==> src/rtl/dot_product_ctrl.sv <==
// Job sequencer for one pe_group of Para_Deg MAC lanes: clear, optional bias
// preload, operand streaming, pipeline drain, and result hand-off.
module dot_product_ctrl #(
    parameter int unsigned Data_Width = 8,
    parameter int unsigned Para_Deg   = 3,
    parameter int unsigned Len_Width  = 8,
    parameter int unsigned PE_Latency = 1
) (
    input  logic                                clk,
    input  logic                                reset,
    input  logic                                start,
    input  logic [Len_Width-1:0]                len,
    input  logic                                bias_en,
    input  logic [Para_Deg*2*Data_Width-1:0]    bias,
    output logic                                busy,
    output logic                                start_err,
    input  logic                                in_valid,
    output logic                                in_ready,
    input  logic [Para_Deg*Data_Width-1:0]      in_data0,
    input  logic [Para_Deg*Data_Width-1:0]      in_data1,
    output logic                                pe_reset,
    output logic                                pe_load_old_output,
    output logic [Para_Deg*Data_Width-1:0]      pe_data0,
    output logic [Para_Deg*Data_Width-1:0]      pe_data1,
    output logic [Para_Deg*2*Data_Width-1:0]    pe_old_output,
    input  logic [Para_Deg*2*Data_Width-1:0]    pe_result,
    output logic                                out_valid,
    input  logic                                out_ready,
    output logic [Para_Deg*2*Data_Width-1:0]    out_result
);

    localparam int unsigned VEC_W   = Para_Deg * Data_Width;
    localparam int unsigned RES_W   = Para_Deg * 2 * Data_Width;
    localparam int unsigned DRAIN_W = $clog2(PE_Latency + 1) + 1;

    typedef enum logic [2:0] {
        IDLE   = 3'd0,
        CLEAR  = 3'd1,
        LOAD   = 3'd2,
        ACCUM  = 3'd3,
        DRAIN  = 3'd4,
        RESULT = 3'd5
    } state_t;

    state_t               state_q, state_d;
    logic [Len_Width-1:0] len_q, len_d;
    logic [Len_Width-1:0] beat_cnt_q, beat_cnt_d;
    logic [DRAIN_W-1:0]   drain_cnt_q, drain_cnt_d;
    logic                 bias_en_q, bias_en_d;
    logic [RES_W-1:0]     bias_q, bias_d;

    logic                 busy_d, start_err_d, in_ready_d, out_valid_d;
    logic                 pe_reset_d, pe_load_d;
    logic [VEC_W-1:0]     pe_data0_d, pe_data1_d;
    logic [RES_W-1:0]     pe_old_d, out_result_d;

    // Next-state logic and next values of every registered output.
    always_comb begin
        state_d      = state_q;
        len_d        = len_q;
        beat_cnt_d   = beat_cnt_q;
        drain_cnt_d  = drain_cnt_q;
        bias_en_d    = bias_en_q;
        bias_d       = bias_q;
        start_err_d  = 1'b0;
        pe_data0_d   = '0;
        pe_data1_d   = '0;
        out_result_d = out_result;

        case (state_q)
            IDLE: begin
                if (start) begin
                    if (len != '0) begin
                        len_d     = len;
                        bias_en_d = bias_en;
                        bias_d    = bias;
                        state_d   = CLEAR;
                    end else begin
                        start_err_d = 1'b1;
                    end
                end
            end
            CLEAR: begin
                beat_cnt_d = '0;
                state_d    = bias_en_q ? LOAD : ACCUM;
            end
            LOAD: begin
                state_d = ACCUM;
            end
            ACCUM: begin
                if (in_valid && in_ready) begin
                    pe_data0_d = in_data0;
                    pe_data1_d = in_data1;
                    beat_cnt_d = beat_cnt_q + Len_Width'(1);
                    if ((beat_cnt_q + Len_Width'(1)) == len_q) begin
                        drain_cnt_d = '0;
                        state_d     = DRAIN;
                    end
                end
            end
            DRAIN: begin
                // Last beat needs PE_Latency cycles to land, plus one for its pe_data cycle.
                if (drain_cnt_q == DRAIN_W'(PE_Latency)) begin
                    out_result_d = pe_result;
                    state_d      = RESULT;
                end else begin
                    drain_cnt_d = drain_cnt_q + DRAIN_W'(1);
                end
            end
            RESULT: begin
                if (out_ready) begin
                    state_d = IDLE;
                end
            end
            default: begin
                state_d = IDLE;
            end
        endcase

        busy_d      = (state_d != IDLE);
        in_ready_d  = (state_d == ACCUM);
        out_valid_d = (state_d == RESULT);
        pe_reset_d  = (state_d == IDLE) || (state_d == CLEAR);
        pe_load_d   = (state_d == LOAD);
        pe_old_d    = (state_d == LOAD) ? bias_q : '0;
    end

    // State, job context and registered outputs.
    always_ff @(posedge clk or negedge reset) begin
        if (!reset) begin
            state_q            <= IDLE;
            len_q              <= '0;
            beat_cnt_q         <= '0;
            drain_cnt_q        <= '0;
            bias_en_q          <= 1'b0;
            bias_q             <= '0;
            busy               <= 1'b0;
            start_err          <= 1'b0;
            in_ready           <= 1'b0;
            out_valid          <= 1'b0;
            pe_reset           <= 1'b1;
            pe_load_old_output <= 1'b0;
            pe_data0           <= '0;
            pe_data1           <= '0;
            pe_old_output      <= '0;
            out_result         <= '0;
        end else begin
            state_q            <= state_d;
            len_q              <= len_d;
            beat_cnt_q         <= beat_cnt_d;
            drain_cnt_q        <= drain_cnt_d;
            bias_en_q          <= bias_en_d;
            bias_q             <= bias_d;
            busy               <= busy_d;
            start_err          <= start_err_d;
            in_ready           <= in_ready_d;
            out_valid          <= out_valid_d;
            pe_reset           <= pe_reset_d;
            pe_load_old_output <= pe_load_d;
            pe_data0           <= pe_data0_d;
            pe_data1           <= pe_data1_d;
            pe_old_output      <= pe_old_d;
            out_result         <= out_result_d;
        end
    end

endmodule

==> config.mk <==
export PLATFORM = ihp-sg13g2
export DESIGN_NAME = dot_product_ctrl
export DESIGN_NICKNAME = d
export VERILOG_FILES = /design/src/rtl/dot_product_ctrl.sv
export SDC_FILE = /design/constraint.sdc
export NUM_CORES = 1
export LEC_CHECK = 0
export ABC_AREA = 0
export BUFFER_PORTS_ARGS = -buffer_cell sg13g2_buf_4
export CAP_MARGIN = 15
export CORE_MARGIN = 25
export CORE_UTILIZATION = 40
export CTS_BUF_LIST = sg13g2_buf_16
export DETAILED_ROUTE_END_ITERATION = 10
export PLACE_DENSITY = 0.67
export SKIP_LAST_GASP = 1
export SLEW_MARGIN = 20
export SYNTH_ARGS = -nofsm -noshare
export SYNTH_HDL_FRONTEND = slang
export SYNTH_SLANG_ARGS = --single-unit
==> constraint.sdc <==
create_clock -name clk -period 1.9 [get_ports clk]
set_input_delay 0.095 -clock clk [delete_from_list [all_inputs] [get_ports clk]]
set_output_delay 0.095 -clock clk [all_outputs]
set_load 0.01 [all_outputs]
; ---- Word-level counts from Yosys, hierarchy flattened
; Index checks and enable logic that the tools add are counted.
[op_classes]
addsub = 2
n_reduce_logical = 12
n_eq_ne = 14
muxes = 22
[op_table]
columns = operator, n
row1 = 24-bit two-way mux, 4
row2 = 48-bit two-way mux, 1
row3 = 3-bit two-way mux, 6
row4 = 3-bit one-hot mux with 6 select lines, 1
row5 = 8-bit one-hot mux with 2 select lines, 1
row6 = "3-bit by 2-bit equality test with 1-bit output, second input constant", 4
row7 = "3-bit equality test, second input constant", 3
row8 = "8-bit by 1-bit adder with 8-bit output, second input constant", 1
row9 = 8-bit equality test, 1
row10 = 8-bit two-way mux, 1
row11 = 8-bit nonzero test, 1
row12 = "3-bit by 1-bit equality test with 1-bit output, second input constant", 2
row13 = 3-bit logical NOT, 2
row14 = 2-bit two-way mux, 3
row15 = "2-bit inequality test, second input constant", 3
row16 = 1-bit two-way mux, 4
row17 = 2-bit one-hot mux with 2 select lines, 1
row18 = 2-bit AND reduction, 2
row19 = 4-bit AND reduction, 1
row20 = 2-bit nonzero test, 2
row21 = 3-bit AND reduction, 1
row22 = 3-bit nonzero test, 1
row23 = "2-bit by 1-bit adder with 2-bit output, second input constant", 1
row24 = "2-bit by 1-bit equality test with 1-bit output, second input constant", 1
row25 = 2 further kinds, 2
[word_totals]
reg_bits = 220
output_inout_bits = 150
word_cells = 66
inputBits = 158

; ---- Depth between registers and ports, before layout
; Gate-level depths: netlist (run 1).
[logic_depth]
ltp_word = 7
depth_mapped = 8
mapped_depth_nobuf = 5

; ---- Worst setup path before layout (run 1)
; OpenSTA, ideal clock, no wires.
[synth_timing]
kind = reg2reg
from = reg beat_cnt_q[3]
to = reg state_q[2]
setup_slack_ns = 0.598
path_stages_with_launch = 7
t_required_ns = 1.782
setup_time_ns = 0.118
t_arrival_ns = 1.184
period_less_slack_ns = 1.302
cell_sequence = dfrbpq_1 > buf_8 > nand4_1 > nor2_1 > mux2_1 > nor4_2 > a21o_1
[synth_between]
elab_chain_cells = 5
[synth_lines]
columns = element, line
row1 = from (decl), 47  ; logic [Len_Width-1:0] beat_cnt_q, beat_cnt_d;
row2 = from (signal assigned), 150  ; beat_cnt_q <= beat_cnt_d;
row3 = 8-bit by 1-bit adder with 8-bit output, 95  ; if ((beat_cnt_q + Len_Width'(1)) == len_q) begin
row4 = 8-bit equality test, 95
row5 = 3-bit two-way mux, 95
row6 = 3-bit two-way mux, 91  ; if (in_valid && in_ready) begin
row7 = 3-bit one-hot mux with 6 select lines, 70  ; case (state_q)
row8 = via state_d[2], 45  ; state_t state_q, state_d;
row9 = to (signal assigned), 148  ; state_q <= state_d;
row10 = to (decl), 45
; The timed path passes the listed nets, and every way through them passes these cells.
; A chain may end at the register's enable or synchronous reset.

; ---- Worst setup path in the final report (run 1)
[layout_timing]
from = reg beat_cnt_q[2]
to = reg state_q[2]
; Same word-level chain as after synthesis.

==> results of run 1 <==
==> metal layers <==
layer / wire, um / GRT usage, %
Metal2: 19250 / 19.28
Metal3: 15140 / 11.80
Metal4: 455 / 0.1923
Metal5: 0 / 0
==> registers in the layout (all words and copies together) (netlist names) <==
register and flops:
len_q 8, start_err 1, bias_en_q 1, in_ready 1
state_q 3, drain_cnt_q 2, pe_old_output 48, pe_load_old_output 1
busy 1, pe_data1 24, out_result 48, pe_data0 24
beat_cnt_q 8, out_valid 1, pe_reset 1, bias_q 48
==> placed cells by master, fill, tap and decap left out, types with 3 or more instances in the layout <==
master / instances
a21o_1: 4
a21oi_1: 5
and2_1: 97
buf_1: 72
buf_16: 33
buf_2: 5
buf_4: 309
dfrbpq_1: 220
dlygate4sd3_1: 48
inv_1: 3
mux2_1: 110
nand2_1: 11
nand2b_1: 10
nand3_1: 8
nor2_1: 10
nor2b_1: 5
o21ai_1: 16
xnor2_1: 6
==> power breakdown <==
| group | switching, mW | total, mW | internal [mW] |
|---|---|---|---|
| clock | 1.29 | 3.82 | 2.53 |
| sequential | 0.129 | 6.83 | 6.70 |
| combinational | 0.379 | 0.967 | 0.588 |
==> logic make-up after synthesis <==
logic type      count (synthesis)  share of synthesized area [%]
compound gates                 26                          1.689
xor+xnor                        7                         0.6804
buf+inv                        35                          2.649
flops                         220                          72.18
mux                           111                          13.50
simple gates                  154                          9.307
==> stage by stage <==
stage                     hold WS (ps)  std cells
after global placement           245.4        907
final                            37.22        989
after floorplan                  181.5        553
after CTS                        6.902        989
after detailed placement         245.3        907
after global routing             6.338        989
==> worst max-delay path, cell delays in order, from the launching register on <==
cell and delay, ps:
dfrbpq_1 250, nand4_1 230, nor2_1 220, mux2_1 220, nor4_2 280, a21o_1 170
==> worst max-delay path by stage <==
stage	to	slack, ps	depth (start not counted)
2_1_floorplan	state_q[2]$_DFF_PN0_	600	6
3_3_place_gp	state_q[2]$_DFF_PN0_	460	5
3_5_place_dp	out_result[27]$_DFFE_PN0P_	430	7
4_1_cts	out_result[45]$_DFFE_PN0P_	430	7
5_1_grt	state_q[2]$_DFF_PN0_	310	5
6_report	state_q[2]$_DFF_PN0_	410	5
==> timing repair <==
item,4_1_cts,5_1_grt
hold endpoints to repair,48,0
hold buffers,48,0
setup buffers,0,0
==> final cells by class <==
type                            count  area [um2]
Clock buffer                       33        1497
Clock inverter                      1       10.89
Fill cell                        1703       14480
Inverter                            3       16.33
Multi-Input combinational cell    298        3759
Sequential cell                   220       10780
Timing Repair Buffer              434        5837
==> impl_metrics.tcl, run 1 <==
set metrics [dict create \
    status "finished, final reports clean" \
    cts_buffers 33 \
    die_x_um 243.2 \
    ys_seq_area_share_pct 72.18 \
    avgSynthCellArea_um2 27.00 \
    timing.final.crit_period_ps 1494 \
    fp.dieArea_mm2 0.05915 \
    skew_ps 9.841 \
    stdcell_area_mm2 0.02190 \
    worstSetupPathType "register to register" \
    cts.sinks 220 \
    die_h_um 243.2 \
    drv_fanout 0 \
    io_buffers 307 \
    cp_data_arrival_time_ps 1620 \
    rsz0062_at_grt "false" \
    timing.slew.headroom_pct 85.65 \
    worstSetupStartpointType "register" \
    holdCritStartpoint "start" \
    ios 308 \
    worstRegToRegCells 5 \
    synth.most_common_cell "dfrbpq_1" \
    cts.clk_slew.worst_paths_ps 30 \
    core_area_mm2 0.03638 \
    finalPower_mw 11.62 \
    p_per_area_mw_per_mm2 530.8 \
    drt_iter0_drc 210 \
    synth_cells 553 \
    firstDrtPassIters 4 \
    crit_path_end_kind "register" \
    hp-class "input pin to register" \
    post_cts_resized 0 \
    dp_slack_ps 429.3 \
    setup_violations 0 \
    grt_pass1_vias 6001 \
    reg2reg_to "state_q[2]$_DFF_PN0_" \
    timing.final.hold_violations 0 \
    drc 0 \
    ys.flop_type "dfrbpq_1" \
    syn2layout_area_growth_pct 46.65 \
    cts_tree "built" \
    reg2reg_slack_ps 410 \
    grt.total_usage_pct 7.618 \
    final.setup.tns_ps 0 \
    fin_util_pct 60.19 \
    post-dp-hpwl_mm 27.97 \
    post-route-period-util_pct 78.63 \
    placed_cell_area_mm2 0.01961 \
    synth_common_cells "dfrbpq_1 (220), mux2_1 (110), and2_1 (97), o21ai_1 (16), buf_1 (13)" \
    clock_path_buffers 3 \
    rows 50 \
    synth_top_area_share_pct 72.18 \
    setup_slack_ps 406.1 \
    routed_via_density 5.473 \
    p_leak_nw 1129 \
    gp_congestion 0.6209 \
    cp-startpoint "beat_cnt_q[2]$_DFFE_PN0P_" \
    start_util_pct 41.05 \
    path_max_fanout 8 \
    syn-cell-area_mm2 0.01493 \
    min_to "start_err$_DFF_PN0_" \
    wire_per_inst_um 35.23 \
    synthTopCellsByArea "dfrbpq_1 (72%), mux2_1 (13%), and2_1 (5.9%)" \
    ys_ff_latch 220 \
    clock-root-buffer "buf_16" \
    synth_top_area_cell "dfrbpq_1" \
    drtAntennaViolNets 0 \
    worst_ep_required_time_ps 2030 \
    vdd_drop_max_mv 8.431 \
    clk_latency_ps 250 \
    grt_pass1_wl_mm 49.72 \
    synthesis.nets 711 \
    holdPathStages 3 \
    fmax_mhz 669.4 \
    drv_slew 0 \
    drt_wl_total_mm 34.84 \
    synth_cell_types 29 \
    worst_pin_slew_ps 359.8 \
    yosys_warnings 1 \
    n_antenna_cell 0 \
    grt_max_degree 9 \
    gr-total-overflow 0 \
    nets 1148 \
    drive_gt1_share_pct 35.59 \
    reg2reg_from "beat_cnt_q[2]$_DFFE_PN0P_" \
    antenna_found_initial 0 \
    vias 5413 \
    drv_cap 0 \
    num_tap_cells 0 \
    ctsHtreeMaxLevel 2 \
]
Note: power is estimated with default switching activity, not from simulation.
==> run 2: changes to the inputs <==
--- a/config.mk
+++ b/config.mk
@@ -12,7 +12,7 @@
 export CORE_UTILIZATION = 40
 export CTS_BUF_LIST = sg13g2_buf_16
 export DETAILED_ROUTE_END_ITERATION = 10
-export PLACE_DENSITY = 0.67
+export PLACE_DENSITY = 0.7
 export SKIP_LAST_GASP = 1
 export SLEW_MARGIN = 20
 export SYNTH_ARGS = -nofsm -noshare
==> constraint.sdc (replaced) <==
create_clock -name clk -period 1.3 [get_ports clk]
set_input_delay 0.065 -clock clk [delete_from_list [all_inputs] [get_ports clk]]
set_output_delay 0.065 -clock clk [all_outputs]
set_load 0.01 [all_outputs]
==> impl_metrics.tcl, run 2 (synthesis results as in run 1) <==
set metrics [dict create \
    rsz0062_at_grt "true" \
    gp_congestion 0.6118 \
    power_frac_seq_pct 57.6 \
    die_h_um 243.2 \
    worstSetupStartpointType "input pin" \
    skew_ps 5.289 \
    grt_pass1_wl_mm 52.43 \
    final_cell_mix "buf_4 (313), dfrbpq_1 (219), dlygate4sd3_1 (143)" \
    status "finished, final reports clean" \
    n_antenna_cell 0 \
    core_area_mm2 0.03638 \
    nets 1263 \
    cts.sinks 220 \
    worst_ep_required_time_ps 1430 \
    grt_max_degree 9 \
    cts_tree "built" \
    wire_per_inst_um 33.96 \
    worst_pin_slew_ps 253.2 \
    nFillCells 1518 \
    antenna_found_initial 0 \
    crit_path_end_kind "register" \
    p_clk_share_pct 32.3 \
    multi_input_area_mm2 0.003767 \
    drv_slew 0 \
    seq_area_mm2 0.01078 \
    ctsHtreeMaxLevel 2 \
    post-route-period-util_pct 95.83 \
    hp-class "input pin to register" \
    routed_via_density 5.309 \
    switching_share_pct 15.67 \
    firstDrtPassIters 4 \
    cp_data_arrival_time_ps 1370 \
    grt_pass1_vias 6369 \
    drc 0 \
    fmax_mhz 802.7 \
    grt.total_usage_pct 7.993 \
    die_x_um 243.2 \
    p_leak_nw 1065 \
    clock_path_buffers 3 \
    drv_cap 0 \
    hold_slack_ps 22.22 \
    drt_wl_total_mm 37.49 \
    fp.dieArea_mm2 0.05915 \
    clk_latency_ps 240 \
    worstSetupPathType "input pin to register" \
    start_util_pct 41.05 \
    reg_top3 "bias_q x48, out_result x48, pe_old_output x48" \
    post-dp-hpwl_mm 27.69 \
    cts.clk_slew.worst_paths_ps 20 \
    clock-root-buffer "buf_16" \
    drive_gt1_share_pct 34.33 \
    final_common_cell "buf_4" \
    drtAntennaViolNets 0 \
    path_max_fanout 8 \
    p_per_area_mw_per_mm2 726.7 \
    io_buffers 307 \
    rows 50 \
    internal_power_mw 14.58 \
    timing.final.hold_violations 0 \
    syn2layout_area_growth_pct 59.33 \
    timing.final.crit_period_ps 1246 \
    vias 5861 \
    fin_util_pct 65.40 \
    power.switching_mw 2.710 \
    vdd_drop_max_mv 10.22 \
    timing.slew.headroom_pct 89.90 \
    combPwrFrac_pct 10.1 \
    wl_metal2_mm 21.30 \
    num_tap_cells 0 \
    setup_violations 0 \
    drv_fanout 0 \
    wl_metal3_mm 15.93 \
    gr-total-overflow 0 \
    drt_iter0_drc 324 \
    ios 308 \
    wl_metal4_um 264 \
    cts_buffers 33 \
]
run 2: cell types whose count changed in the layout (fill, tap and decap cells not counted):
cell | previous run | this run
buf_1 | 72 | 68
nor2_2 | 1 | 3
dfrbpq_1 | 220 | 219
dfrbpq_2 | 0 | 1
buf_2 | 5 | 18
buf_16 | 33 | 34
nor2_1 | 10 | 8
buf_4 | 309 | 313
buf_8 | 0 | 6
dlygate4sd3_1 | 48 | 143
run 2: final cells by class:
class / count / area share (%)
Sequential cell: 220 / 45.31
Clock inverter: 1 / 0.04576
Clock buffer: 33 / 6.291
Multi-Input combinational cell: 298 / 15.83
Inverter: 3 / 0.06863
Timing Repair Buffer: 549 / 32.46
run 2: worst max-delay path: stages:
cell and delay (ps):
dlygate4sd3_1 370, buf_4 90, nor4_1 150, nand2_1 150, nor2b_1 120, buf_2 120
buf_1 150, mux2_1 160
run 2: per-stage QoR:
stage               setup TNS (ps)  total power [mW]  cells  cell area, um2  worst slack [ps]
floorplan                        0             10.65    553           14940             39.13
global placement                 0             11.42    924           19890             95.64
detailed placement               0             11.45    924           19890             44.66
CTS                              0             17.30   1085           23470             25.48
global route                -513.0             17.75   1104           23790            -34.60
finish                           0             17.29   1104           23790             54.26
run 2: repair_timing:
item                       4_1_cts  5_1_grt
setup buffers                    0        3
setup endpoints to repair        0       85
resized for setup                0        9
hold buffers                   127       16
hold endpoints to repair       127       16
run 2: final timing paths:
check | startpoint | to | slack, ps | depth (start not counted)
hold reg to reg | bias_q[1]$_DFFE_PN0P_ | pe_old_output[1]$_DFF_PN0_ | 270 | 1
setup / recovery | len[6] | bias_q[6]$_DFFE_PN0P_ | 50 | 8
max in group asynchronous | reset | pe_data1[18]$_DFF_PN0_ | 690 | 3
hold / removal | len[2] | len_q[2]$_DFFE_PN0P_ | 20 | 2
setup reg to reg | beat_cnt_q[3]$_DFFE_PN0P_ | drain_cnt_q[1]$_DFFE_PN0P_ | 70 | 7
min in group asynchronous | reset | pe_data0[15]$_DFF_PN0_ | 130 | 2
run 2: per-layer routing:
layer	track usage [%]	vias to the layer above	share of wire, %
Metal5	0	-	0
Metal4	0	0	0.70
Metal3	12.34	41	42
Metal2	20.48	2679	57
Metal1	-	3141	-
run 2: power by group through the flow:
stage	sequential (mW)	clock, mW	combinational, mW
global placement	10.0	0	1.41
finish	9.96	5.58	1.75
CTS	9.96	5.65	1.69
global route	10.0	5.88	1.87
floorplan	10.0	0	0.611
detailed placement	10.0	0	1.43
==> run 3: changes to the inputs <==
--- a/config.mk
+++ b/config.mk
@@ -8,11 +8,12 @@
 export ABC_AREA = 0
 export BUFFER_PORTS_ARGS = -buffer_cell sg13g2_buf_4
 export CAP_MARGIN = 15
-export CORE_MARGIN = 25
+export CORE_ASPECT_RATIO = 1.25
+export CORE_MARGIN = 24
 export CORE_UTILIZATION = 40
 export CTS_BUF_LIST = sg13g2_buf_16
 export DETAILED_ROUTE_END_ITERATION = 10
-export PLACE_DENSITY = 0.7
+export PLACE_DENSITY = 0.67
 export SKIP_LAST_GASP = 1
 export SLEW_MARGIN = 20
 export SYNTH_ARGS = -nofsm -noshare
==> constraint.sdc (replaced) <==
create_clock -name clk -period 1.5 [get_ports clk]
set_input_delay 0.075 -clock clk [delete_from_list [all_inputs] [get_ports clk]]
set_output_delay 0.075 -clock clk [all_outputs]
set_load 0.01 [all_outputs]
==> impl_metrics.tcl, run 3 (synthesis results as in run 1) <==
set metrics [dict create \
    grt_max_degree 9 \
    grt_busiest_layer "Metal2" \
    n_antenna_cell 0 \
    post-dp-hpwl_mm 27.15 \
    start_util_pct 40.82 \
    antenna_found_initial 0 \
    wire_per_inst_um 33.47 \
    hp-class "input pin to register" \
    reg2reg_slack_ps 110 \
    fmax_mhz 719.0 \
    hold_slack_ps 24.57 \
    cp_data_arrival_time_ps 1520 \
    grt.total_usage_pct 7.891 \
    final_common_cell "buf_4" \
    worst_ep_required_time_ps 1620 \
    firstDrtPassIters 4 \
    die_x_um 220.8 \
    fin_util_pct 62.67 \
    nFillCells 1602 \
    drtAntennaViolNets 0 \
    syn2layout_area_growth_pct 53.51 \
    clk_latency_ps 240 \
    reg_top3 "bias_q x48, out_result x48, pe_old_output x48" \
    cts.sinks 220 \
    num_tap_cells 0 \
    ios 308 \
    setup_violations 0 \
    clock_path_buffers 3 \
    fp.dieArea_mm2 0.05830 \
    timing.final.hold_violations 0 \
    grt_use_metal3_pct 12.17 \
    routed_via_density 5.394 \
    reg2reg_from "state_q[1]$_DFF_PN0_" \
    io_buffers 307 \
    die_h_um 264.0 \
    cp-startpoint "state_q[1]$_DFF_PN0_" \
    drt_iter0_drc 167 \
    grt_pass1_wl_mm 50.32 \
    gp_congestion 0.6169 \
    p_leak_nw 1110 \
    skew_ps 5.135 \
    core_area_mm2 0.03658 \
    worstSetupPathType "register to register" \
    grt_pass1_vias 6145 \
    vdd_drop_max_mv 7.580 \
    use_metal4_pct 0.2498 \
    gr-total-overflow 0 \
    vias 5691 \
    timing.slew.headroom_pct 84.16 \
    drt_wl_total_mm 35.31 \
    clock-root-buffer "buf_16" \
    cts.clk_slew.worst_paths_ps 30 \
    final_cell_mix "buf_4 (308), dfrbpq_1 (220), mux2_1 (110)" \
    worst_pin_slew_ps 397.3 \
    status "finished, final reports clean" \
    dp_slack_ps 55.65 \
    drc 0 \
    reg2reg_to "out_result[2]$_DFFE_PN0P_" \
    rows 56 \
    setup_slack_ps 109.1 \
    path_max_fanout 8 \
    cts_buffers 33 \
    ctsHtreeMaxLevel 2 \
    drv_slew 0 \
    worstSetupStartpointType "register" \
    nets 1214 \
    cts_tree "built" \
    timing.final.crit_period_ps 1391 \
    drive_gt1_share_pct 34.88 \
    worstRegToRegCells 7 \
    critPathCapture "out_result[2]$_DFFE_PN0P_" \
    use_metal2_pct 19.97 \
    crit_path_end_kind "register" \
    post-route-period-util_pct 92.72 \
    drv_fanout 0 \
    p_per_area_mw_per_mm2 647.9 \
    drv_cap 0 \
]
run 3: cell count changes in the layout (fill, tap and decap cells not counted), sizes merged:
cell         before  now
dlygate4sd3     143  104
buf             439  429
run 3: worst max-delay path, stage by stage (launching register included):
cell and delay, ps:
dfrbpq_1 220, nand2b_1 140, nor2_1 120, nand2_1 120, nor2_2 150, buf_2 130
buf_1 190, mux2_1 210
run 3: repair_timing:
action / CTS / global route
setup buffers: 0 / 4
resized for setup: 0 / 0
hold buffers: 88 / 16
endpoints found under the setup margin: 0 / 19
hold endpoints to repair: 88 / 16
run 3: worst min-delay path by stage:
stage | start | end | slack [ps] | depth (start not counted)
3_5_place_dp | in_data0[9] | pe_data0[9]$_DFF_PN0_ | 230 | 2
3_3_place_gp | in_data0[23] | pe_data0[23]$_DFF_PN0_ | 220 | 2
5_1_grt | bias[31] | bias_q[31]$_DFFE_PN0P_ | 1 | 2
4_1_cts | bias[46] | bias_q[46]$_DFFE_PN0P_ | 0.1 | 2
6_report | bias[0] | bias_q[0]$_DFFE_PN0P_ | 20 | 2
2_1_floorplan | in_data0[0] | pe_data0[0]$_DFF_PN0_ | 160 | 1
run 3: layout make-up:
class	count	area, um2	share of cell area (%)
clock inverter	1	10.89	0.04749
inverter	3	16.33	0.07124
sequential	220	10780	47.02
clock buffer	33	1497	6.530
timing repair buffer	500	6862	29.94
multi-input combinational	298	3759	16.40
run 3: metrics by stage:
stage	std cells	setup TNS, ps	power [mW]	instance area [um2]
floorplan	553	0	9.226	14930
global placement	913	0	9.870	19690
detailed placement	913	0	9.891	19690
CTS	1035	0	14.89	22630
global route	1055	-1.229	15.27	22920
finish	1055	0	14.85	22920
run 3: where the power goes:
| part | switching [mW] | total, mW | internal (mW) |
|---|---|---|---|
| sequential | 0.164 | 8.65 | 8.49 |
| clock | 1.63 | 4.84 | 3.20 |
| combinational | 0.515 | 1.36 | 0.844 |
run 3: layer usage:
metal   wire [um]  vias to the layer above
Metal5          4                        -
Metal4        558                        2
Metal3      15090                       72
Metal2      19660                     2568
Metal1          -                     3049
